## config.mk

```make
export PLATFORM = asap7
export DESIGN_NAME = led_pattern_ctrl
export DESIGN_NICKNAME = d
export VERILOG_FILES = /design/src/rtl/led_pkg.sv /design/src/rtl/key_debounce.sv /design/src/rtl/led_pattern_ctrl.sv
export SDC_FILE = /design/constraint.sdc
export NUM_CORES = 1
export LEC_CHECK = 0
export BUFFER_PORTS_ARGS = -buffer_cell BUFx2_ASAP7_75t_R
export CAP_MARGIN = 20
export CELL_PAD_IN_SITES_DETAIL_PLACEMENT = 0
export CELL_PAD_IN_SITES_GLOBAL_PLACEMENT = 1
export CORE_ASPECT_RATIO = 2
export CORE_UTILIZATION = 55
export CORNER = WC
export DETAILED_ROUTE_END_ITERATION = 10
export PLACE_DENSITY_LB_ADDON = 0.1
export SKIP_CTS_REPAIR_TIMING = 1
export SLEW_MARGIN = 0
export SYNTH_ARGS = -nofsm -noshare
export SYNTH_HDL_FRONTEND = slang
export SYNTH_SLANG_ARGS = --single-unit
```

## constraint.sdc

```tcl
# times in ps, capacitances in fF
create_clock -name sys_clk -period 1341 [get_ports sys_clk]
set_input_delay 268.2 -clock sys_clk [delete_from_list [all_inputs] [get_ports sys_clk]]
set_output_delay 268.2 -clock sys_clk [all_outputs]
set_load 5 [all_outputs]
```

## src/rtl/led_pkg.sv

```systemverilog
// Shared definitions for the 4-LED pattern sequencer.
//   LED_W    : width of the LED bank
//   mode_e   : display mode encoding (FLOW_L=0, FLOW_R=1, BLINK=2, PINGPONG=3)
//   dir_e    : pingpong travel direction
//   SEED_*   : pattern loaded when a mode is entered
//   seed_of  : seed lookup by mode
//   is_onehot: legality test for rotating/pingpong patterns
package led_pkg;

  localparam int unsigned LED_W = 4;

  typedef enum logic [1:0] {
    FLOW_L   = 2'd0,
    FLOW_R   = 2'd1,
    BLINK    = 2'd2,
    PINGPONG = 2'd3
  } mode_e;

  typedef enum logic {
    DIR_UP   = 1'b0,
    DIR_DOWN = 1'b1
  } dir_e;

  localparam logic [LED_W-1:0] SEED_FLOW_L   = 4'b0001;
  localparam logic [LED_W-1:0] SEED_FLOW_R   = 4'b1000;
  localparam logic [LED_W-1:0] SEED_BLINK    = 4'b0000;
  localparam logic [LED_W-1:0] SEED_PINGPONG = 4'b0001;

  function automatic logic [LED_W-1:0] seed_of(input mode_e m);
    logic [LED_W-1:0] s;
    case (m)
      FLOW_L:   s = SEED_FLOW_L;
      FLOW_R:   s = SEED_FLOW_R;
      BLINK:    s = SEED_BLINK;
      default:  s = SEED_PINGPONG;
    endcase
    return s;
  endfunction

  function automatic logic is_onehot(input logic [LED_W-1:0] v);
    return (v != '0) && ((v & (v - LED_W'(1))) == '0);
  endfunction

endpackage

```

## src/rtl/key_debounce.sv

```systemverilog
// Push-button conditioner: two-flop synchronizer, stability counter and
// accepted-level register. Emits a one-cycle press pulse on the accepted
// released->pressed (1->0) transition; release produces no pulse.
//   clk, rst_n   : clock, asynchronous active-low reset
//   key_n        : raw active-low button, asynchronous to clk
//   press        : registered one-cycle pulse per accepted press
module key_debounce #(
  parameter int unsigned DEBOUNCE_CYC = 1_000_000
) (
  input  logic clk,
  input  logic rst_n,
  input  logic key_n,
  output logic press
);

  localparam int unsigned     CW      = $clog2(DEBOUNCE_CYC);
  localparam logic [CW-1:0]   CNT_MAX = CW'(DEBOUNCE_CYC - 1);

  logic          sync1_q, sync2_q;
  logic          level_q, level_d;
  logic          press_q, press_d;
  logic [CW-1:0] cnt_q, cnt_d;

  // The counter tracks consecutive disagreeing samples; the level flips on
  // the DEBOUNCE_CYC-th one, and any agreeing sample restarts the count.
  always_comb begin
    level_d = level_q;
    cnt_d   = '0;
    press_d = 1'b0;
    if (sync2_q != level_q) begin
      if (cnt_q == CNT_MAX) begin
        level_d = sync2_q;
        press_d = ~sync2_q;
      end else begin
        cnt_d = cnt_q + CW'(1);
      end
    end
  end

  always_ff @(posedge clk or negedge rst_n) begin
    if (!rst_n) begin
      sync1_q <= 1'b1;
      sync2_q <= 1'b1;
      level_q <= 1'b1;
      cnt_q   <= '0;
      press_q <= 1'b0;
    end else begin
      sync1_q <= key_n;
      sync2_q <= sync1_q;
      level_q <= level_d;
      cnt_q   <= cnt_d;
      press_q <= press_d;
    end
  end

  assign press = press_q;

endmodule

```

## src/rtl/led_pattern_ctrl.sv

```systemverilog
// 4-LED pattern sequencer: step-tick divider plus a mode/pattern state
// machine (FLOW_L, FLOW_R, BLINK, PINGPONG). A debounced button press
// advances the mode; pause freezes the step counter and the LEDs.
//   sys_clk, sys_rst_n : clock, asynchronous active-low reset
//   key_n              : raw active-low mode button
//   pause              : 1 holds the step counter and LEDs
//   led                : LED drive, 1 = on
//   mode               : current display mode
//   tick               : one-cycle pulse when led shows a new step
module led_pattern_ctrl
  import led_pkg::*;
#(
  parameter int unsigned TICK_DIV     = 10_000_000,
  parameter int unsigned DEBOUNCE_CYC = 1_000_000
) (
  input  logic             sys_clk,
  input  logic             sys_rst_n,
  input  logic             key_n,
  input  logic             pause,
  output logic [LED_W-1:0] led,
  output logic [1:0]       mode,
  output logic             tick
);

  localparam int unsigned    TW      = $clog2(TICK_DIV);
  localparam logic [TW-1:0]  CNT_MAX = TW'(TICK_DIV - 1);

  logic             press;
  logic             step;
  logic [TW-1:0]    count_q, count_d;
  logic [LED_W-1:0] led_q, led_d;
  mode_e            mode_q, mode_d;
  dir_e             dir_q, dir_d;
  logic             tick_q, tick_d;

  key_debounce #(
    .DEBOUNCE_CYC (DEBOUNCE_CYC)
  ) u_key_debounce (
    .clk   (sys_clk),
    .rst_n (sys_rst_n),
    .key_n (key_n),
    .press (press)
  );

  assign step = (count_q == CNT_MAX) && !pause;

  // Press restarts the step period and overrides a coincident step.
  always_comb begin
    count_d = count_q;
    if (press)
      count_d = '0;
    else if (!pause)
      count_d = (count_q == CNT_MAX) ? '0 : count_q + TW'(1);
  end

  always_comb begin
    led_d  = led_q;
    mode_d = mode_q;
    dir_d  = dir_q;
    tick_d = 1'b0;
    if (press) begin
      mode_d = mode_e'(mode_q + 2'd1);
      led_d  = seed_of(mode_d);
      dir_d  = DIR_UP;
    end else if (step) begin
      tick_d = 1'b1;
      case (mode_q)
        FLOW_L:
          led_d = is_onehot(led_q) ? {led_q[LED_W-2:0], led_q[LED_W-1]} : SEED_FLOW_L;
        FLOW_R:
          led_d = is_onehot(led_q) ? {led_q[0], led_q[LED_W-1:1]} : SEED_FLOW_R;
        BLINK:
          // Anything other than all-off goes to all-off, so a corrupted
          // pattern rejoins the 0000/1111 cycle in one step.
          led_d = (led_q == '0) ? '1 : '0;
        default: begin
          // Bounce at either end even if the stored direction disagrees
          // with the position, so the pattern never shifts out of range.
          if (!is_onehot(led_q)) begin
            led_d = SEED_PINGPONG;
            dir_d = DIR_UP;
          end else if (dir_q == DIR_UP) begin
            if (led_q[LED_W-1]) begin
              led_d = led_q >> 1;
              dir_d = DIR_DOWN;
            end else begin
              led_d = led_q << 1;
              dir_d = led_d[LED_W-1] ? DIR_DOWN : DIR_UP;
            end
          end else begin
            if (led_q[0]) begin
              led_d = led_q << 1;
              dir_d = DIR_UP;
            end else begin
              led_d = led_q >> 1;
              dir_d = led_d[0] ? DIR_UP : DIR_DOWN;
            end
          end
        end
      endcase
    end
  end

  always_ff @(posedge sys_clk or negedge sys_rst_n) begin
    if (!sys_rst_n) begin
      count_q <= '0;
      led_q   <= SEED_FLOW_L;
      mode_q  <= FLOW_L;
      dir_q   <= DIR_UP;
      tick_q  <= 1'b0;
    end else begin
      count_q <= count_d;
      led_q   <= led_d;
      mode_q  <= mode_d;
      dir_q   <= dir_d;
      tick_q  <= tick_d;
    end
  end

  assign led  = led_q;
  assign mode = mode_q;
  assign tick = tick_q;

endmodule

```

# After elaboration in Yosys (flattened, before gate mapping)
# Cells that the tools add are included.
# totals
out_inout_bits	7
regBits	56
word_cells	65
inputBits	4
# classes
n_addsub	4
bitwise	2
mux	29
n_reduce_logical	11
n_eq_ne	9
# ops
operator	count
2-to-1 mux 24 bit	3
2-to-1 mux 20 bit	2
2-to-1 mux 4 bit	9
adder 24 x 1 -> 24 bit (second input constant)	1
== test 24 bit (second input constant)	1
adder 20 x 1 -> 20 bit (second input constant)	1
== test 20 bit (second input constant)	1
2-to-1 mux 1 bit	13
one-hot mux 4 bit (3 select lines)	1
zero test 4 bit	2
one-hot mux 4 bit (2 select lines)	1
bitwise AND 4 bit	1
== test 2 x 1 -> 1 bit (second input constant)	2
== test 2 bit (second input constant)	2
!= test 2 x 1 -> 1 bit (second input constant)	2
AND reduction 2 bit	2
nonzero test 4 bit	1
subtractor 4 x 1 -> 4 bit (second input constant)	1
OR reduction 3 bit	1
adder 2 x 1 -> 2 bit (second input constant)	1
logical AND 1 bit	2
zero test 2 bit	1
nonzero test 2 bit	1
zero test 1 bit	1
other kinds (2)	2

# Logic depth before layout (Yosys ltp)
# Gate-level depths: netlist of run 1.
# depth
word_depth	8
depth_mapped	8
depth_no_buf	6

# Hierarchy
# Synthesis of run 1 repeated with hierarchy kept, for this count alone.
# unflattened
cells_unflattened	318
hier_area_um2	46.700
# modules_own_cells
module	n_inst	area_each_um2	cells_each	seq_area_each_um2
led_pattern_ctrl	1	30.049	213	12.131
key_debounce	1	16.650	105	9.098

# Least setup slack after synthesis of run 1
# Ideal clock, no wire load.
# synth_timing
path_kind	input to register
startpoint	in pause
endpoint	reg count_q[15]
setup_ps	35.1
path_slack_ps	636.4
cell_stages	8
t_arrival_ps	669.5
path_cell_list	BUFx2 AND2x2 OR4x1 OR2x2 BUFx6f OR4x1 XOR2x2 AND3x2
# synth_via
elab_chain_len	1
# synth_lines
element	line	source
from (decl)	led_pattern_ctrl.sv:19	input logic pause,
!= test 2 x 1 -> 1 bit (no source line)	-	
to (signal assigned)	led_pattern_ctrl.sv:112	count_q <= count_d;
to (decl)	led_pattern_ctrl.sv:30	logic [TW-1:0] count_q, count_d;
# No other way between the ends.
# A chain may end at the register's enable or synchronous reset.

# Final worst setup path of run 1
# Ends and elaborated chain as after synthesis.

==> results.cfg, run 1 <==
[outcome]
outcome = complete, no violations

[critical_path]
worstSetupPathType = in -> reg
start_kind = input pin
reg2reg_to = count_q[15]$_DFFE_PN0P_
r2r_slack_ps = 764
reg2reg_depth = 6
cp.arrival_ps = 680
worst-path-max-fanout = 9
crit_required_ps = 1399
r2r_start = count_q[0]$_DFFE_PN0P_
endpoint_kind = flip-flop

[yosys]
synth_warnings = 1
synth_area_leaders = DFFASRHQNx1 (48%), AND3x1 (6.9%), NAND2x1 (6.7%)
yosys.cell_count.top_type = DFFASRHQNx1
synth.largest_area_cell = DFFASRHQNx1
syn_inst = 308
ys.flop_type = DFFASRHQNx1
synth_common_cells = DFFASRHQNx1 (56), AND3x1 (35), NAND2x1 (34), OR3x1 (27), INVx1 (24)
synthArstFlopShare_pct = 100
syn_area_um2 = 44.5
ys_types = 28
ys_ff_latch = 56
netlist.area_leader.share_pct = 47.7
synth_seq_area_share_pct = 47.7
syn_area_per_cell_um2 = 0.145

[grt]
grt_pass1_vias = 2754
grt_max_degree = 35
gr-total-overflow = 0
grt_pass1_wl_mm = 1.24
grt.total_usage_pct = 8.06

[timing]
slew_headroom_pct = 45.7
final-hold-violation-count = 0
slew_violations = 0
hold_slack_ps = 67.9
layout_setup_ws_ps = 720
post-route-period-util_pct = 46.3
fin_crit_ps = 621
fmax_ghz = 1.61
tightest_slew_ps = 174
setup_tns_ps = 0
setup_viol = 0
rsz0062_at_grt = no
skew_ps = 5.72

[power_and_ir_drop]
swShare_pct = 33.0
p_leak_nw = 481
p_int_uw = 39.3
pwr-share-seq_pct = 52.2
p_clk_share_pct = 30.0
p_total_uw = 59.4
ir_drop_mv = 0.423
pwr-share-comb_pct = 17.8
power.switching_uw = 19.6
powerDensity_nw_per_um2 = 1190

[finish]
num-fill-cells = 431
layout.area.seq_um2 = 21.2
antennaDiodeCount = 0
final_util_pct = 63.5
final_cell_area_um2 = 49.8
area_growth_pct = 11.9
multi_input_area_um2 = 20.9
fin_nets = 370
stdcell_count = 458
drive_gt1_share_pct = 20.5

[clock_tree]
clock_latency_ps = 86
clkSinkCount = 56
cts_root_buf = BUFx4
cts-htree-levels = 2
cts_tree = built
numCtsBuffers = 5
clk_pin_slew_ps = 45
max-clock-path-buffers = 2

[drt]
first_pass_iters = 4
wl_m3_um = 490
wl_per_cell_um = 1.71
wl_m2_um = 237
vias = 2926
initialDrtViolationCount = 77
route.final.wire_length_um = 783
detail-route-antenna-nets = 0
via_per_inst = 6.39
m4_length_um = 36
post-route-drc-count = 0

[min_path]
min_from = u_key_debounce.sync1_q$_DFF_PN1_
holdPathStages = 1
hold_path_class = reg -> reg
holdPathEnd = u_key_debounce.sync2_q$_DFF_PN1_

[floorplan]
core-area_um2 = 78.5
die_w_um = 8.36
die_h_um = 14.7
die-area_um2 = 123
io_pins = 11
initial_core_util_pct = 56.8
num_rows = 46

[flow_run]
max_cap_violations = 0

[place]
dpl-instance-area_um2 = 49.2
dp_slack_ps = 628
gp_congestion = 0.548
dpl.hpwl_um = 594
post-place-cells = 451
port_buffers = 10
metal layers:
metal  GRT usage (%)  up-vias  share of wire (%)
M5              2.21        0                2.3
M4              1.51       22                4.6
M2              14.0     1654                 30
M6                 0        0                  0
M1                 -     1124                  -
M7                 0        -                  0
M3              20.7      126                 63
area by class of cell:
type | instances | area share [%]
well taps | 92 | 5.38
clock inverters | 2 | 0.293
tie cells | 56 | 4.92
multi-input cells | 211 | 41.9
repair buffers | 12 | 1.78
flip-flops and latches | 56 | 42.6
inverters | 24 | 2.11
clock buffers | 5 | 1.02
cell families (layout without fill, tap and decap cells):
group | Yosys count | count (layout) | synth area share [%]
buffers and inverters | 40 | 43 | 5.37
flip-flops | 56 | 56 | 47.7
other | 1 | 56 | 0.0982
AND/OR/NAND/NOR | 165 | 165 | 34.0
AO/OA/AOI/OAI | 33 | 33 | 8.22
XOR/XNOR | 13 | 13 | 4.68
power by group through the flow:
stage	Clock, mW	Combinational [mW]	Sequential (mW)
4_1_cts	0.0180	0.0106	0.0310
2_1_floorplan	0	0.00951	0.0315
5_1_grt	0.0191	0.0111	0.0312
6_report	0.0178	0.0106	0.0310
3_3_place_gp	0	0.0104	0.0318
3_5_place_dp	0	0.0105	0.0319
worst max-delay path by stage:
stage                     slack, ps                start                 endpoint  cells after the start
after detailed placement        628                pause  count_q[15]$_DFFE_PN0P_                      7
after global placement          634                pause  count_q[15]$_DFFE_PN0P_                      7
after CTS                       719   led[3]$_DFFE_PN0P_                   led[3]                      2
final                           720                pause  count_q[15]$_DFFE_PN0P_                      7
after floorplan                 636                pause  count_q[15]$_DFFE_PN0P_                      8
after global routing            707  mode[1]$_DFFE_PN0P_                  mode[1]                      2
state kept, by name, indices dropped and copies added, names as in the netlist:
signal,flops
count_q,24
dir_q,1
led,4
mode,2
tick,1
u_key_debounce.cnt_q,20
u_key_debounce.level_q,1
u_key_debounce.press,1
u_key_debounce.sync1_q,1
u_key_debounce.sync2_q,1
critical path: stages:
cell	delay [ps]
BUFx2	40
AND2x2	44
OR4x1	83
OR2x2	66
OR4x1	79
XOR2x2	58
AND3x2	40
cells in the final DEF, fill, tap and decap left out:
master / synthesis / layout
AND2x2: 11 / 11
AND3x1: 35 / 35
AND3x2: 1 / 1
AND4x1: 7 / 7
AND5x1: 3 / 3
AO21x1: 7 / 7
AO221x1: 1 / 1
AOI21x1: 2 / 2
BUFx2: 12 / 11
BUFx3: 2 / 1
BUFx4: 0 / 5
DFFASRHQNx1: 56 / 56
INVx1: 24 / 24
INVx3: 0 / 2
NAND2x1: 34 / 34
NAND3x1: 1 / 1
NOR2x1: 6 / 6
OA211x2: 6 / 6
OA21x2: 7 / 7
OA22x2: 1 / 1
OAI21x1: 7 / 7
OAI22x1: 2 / 2
OR2x2: 17 / 17
OR3x1: 27 / 27
OR4x1: 17 / 17
OR5x1: 6 / 6
TIEHIx1: 1 / 56
XNOR2x2: 3 / 3
XOR2x2: 10 / 10
Power figures use the tool's default switching activity.
==> run 2: changes to the inputs <==
- CORE_UTILIZATION: 55 -> 46
- clock period: 1341 -> 520 ps (I/O delays scaled with it)
==> run 2 against run 1 <==
  * Worst hold slack lost 58 ps
  * Sequential share of layout area down 1.9 points
  * Cell count rose by 7.9%
  * Power rose to 2.8 times the previous value
  * Worst setup slack worse by 700 ps
  * Die area rose by 16%
  * Combinational power grew to 3.4 times the previous value
  * Critical endpoint is now count_q[22]$_DFFE_PN0P_
==> results.cfg, run 2 (synthesis results as in run 1) <==
[outcome]
outcome = complete, no violations

[clock_tree]
cts-htree-levels = 2
max-clock-path-buffers = 2
cts_root_buf = BUFx4
clkSinkCount = 56
cts_tree = built
clk_pin_slew_ps = 47
clock_latency_ps = 86
numCtsBuffers = 5

[drt]
detail-route-antenna-nets = 0
route.final.wire_length_um = 849
wl_per_cell_um = 1.72
via_per_inst = 6.19
vias = 3059
first_pass_iters = 4
post-route-drc-count = 0
initialDrtViolationCount = 42

[finish]
fin_nets = 395
layout_common_cells = DFFASRHQNx1 (56), TIEHIx1 (56), AND3x1 (35), BUFx2 (35), NAND2x1 (34)
drive_gt1_share_pct = 25.8
final_cell_area_um2 = 52.2
area_growth_pct = 17.1
largest_reg_flops = 24
antennaDiodeCount = 0
final_util_pct = 54.8
largest-register = count_q

[floorplan]
io_pins = 11
num_rows = 51
die_h_um = 15.9
die-area_um2 = 143
initial_core_util_pct = 46.8
die_w_um = 8.96
core-area_um2 = 95.2

[timing]
setup_tns_ps = 0
setup_viol = 0
final-hold-violation-count = 0
post-route-period-util_pct = 95.9
hold_slack_ps = 10.3
layout_setup_ws_ps = 21.3
slew_headroom_pct = 42.6
tightest_slew_ps = 184
skew_ps = 6.83
fin_crit_ps = 499
rsz0062_at_grt = no
slew_violations = 0
fmax_ghz = 2.01

[grt]
grt_pass1_wl_mm = 1.38
grt_max_degree = 35
grt.total_usage_pct = 7.63
gr-total-overflow = 0
grt_pass1_vias = 2963

[critical_path]
crit_required_ps = 580
cp_slowest_cell = DFFASRHQNx1
crit_path_frequent_cell = OR4x1
endpoint_kind = flip-flop
cpPeakStageDelay_ps = 110
cp.arrival_ps = 559
start_kind = flip-flop
cp_cell_sequence = OR4x1 > OR4x1 > BUFx2 > OR2x2 > OR3x1 > XNOR2x2 > AND2x2
crit_buf_inv = 1
cpLargestDelayFamily = simple AND/OR/NAND/NOR gates
worst-path-max-fanout = 6
worstSetupPathType = reg -> reg

[min_path]
hold_path_class = in -> reg

[place]
dp_slack_ps = 24.9
dpl-instance-area_um2 = 51.3
dpl.hpwl_um = 642
gp_congestion = 0.581
port_buffers = 10

[power_and_ir_drop]
powerDensity_nw_per_um2 = 3160
ir_drop_mv = 1.39
p_leak_nw = 521

[flow_run]
max_cap_violations = 0
[run 2: final timing paths]
| check | from | endpoint | slack, ps | cells after the start |
|---|---|---|---|---|
| setup / recovery | count_q[2]$_DFFE_PN0P_ | count_q[22]$_DFFE_PN0P_ | 21 | 7 |
| min in group asynchronous | sys_rst_n | count_q[21]$_DFFE_PN0P_ | 30 | 1 |
| max in group asynchronous | sys_rst_n | count_q[3]$_DFFE_PN0P_ | 344 | 2 |
| hold / removal | key_n | u_key_debounce.sync1_q$_DFF_PN1_ | 10 | 1 |
| hold reg to reg | u_key_debounce.sync1_q$_DFF_PN1_ | u_key_debounce.sync2_q$_DFF_PN1_ | 69 | 1 |
| setup reg to reg | count_q[2]$_DFFE_PN0P_ | count_q[22]$_DFFE_PN0P_ | 21 | 7 |
[run 2: final cells by class]
class	count	area, µm²
clock buffer	6	0.685
clock inverter	2	0.175
fill	543	43.0
inverter	24	1.05
multi-input combinational	211	20.9
sequential	56	21.2
tap	102	2.97
tie	56	2.45
timing repair buffer	37	2.73
[run 2: stage by stage]
stage / std cells / power [mW]
after floorplan: 363 / 0.105
after global placement: 486 / 0.114
after detailed placement: 486 / 0.114
after CTS: 494 / 0.166
after global routing: 494 / 0.171
final: 494 / 0.165
[run 2: layer usage]
metal	wire [µm]	GRT usage [%]	vias to the layer above
M1	-	-	1175
M2	262	13.0	1775
M3	534	19.8	93
M4	34	1.30	16
M5	18	2.11	0
M6	0	0	0
M7	0	0	-
[run 2: where the power goes]
| group | leakage, nW | switching [mW] | total, mW | internal (mW) |
|---|---|---|---|---|
| logic | 397 | 0.0172 | 0.0363 | 0.0187 |
| registers | 110 | 0.00398 | 0.0762 | 0.0721 |
| clock network | 14.4 | 0.0320 | 0.0525 | 0.0205 |
| total | 521 | 0.0532 | 0.165 | 0.111 |
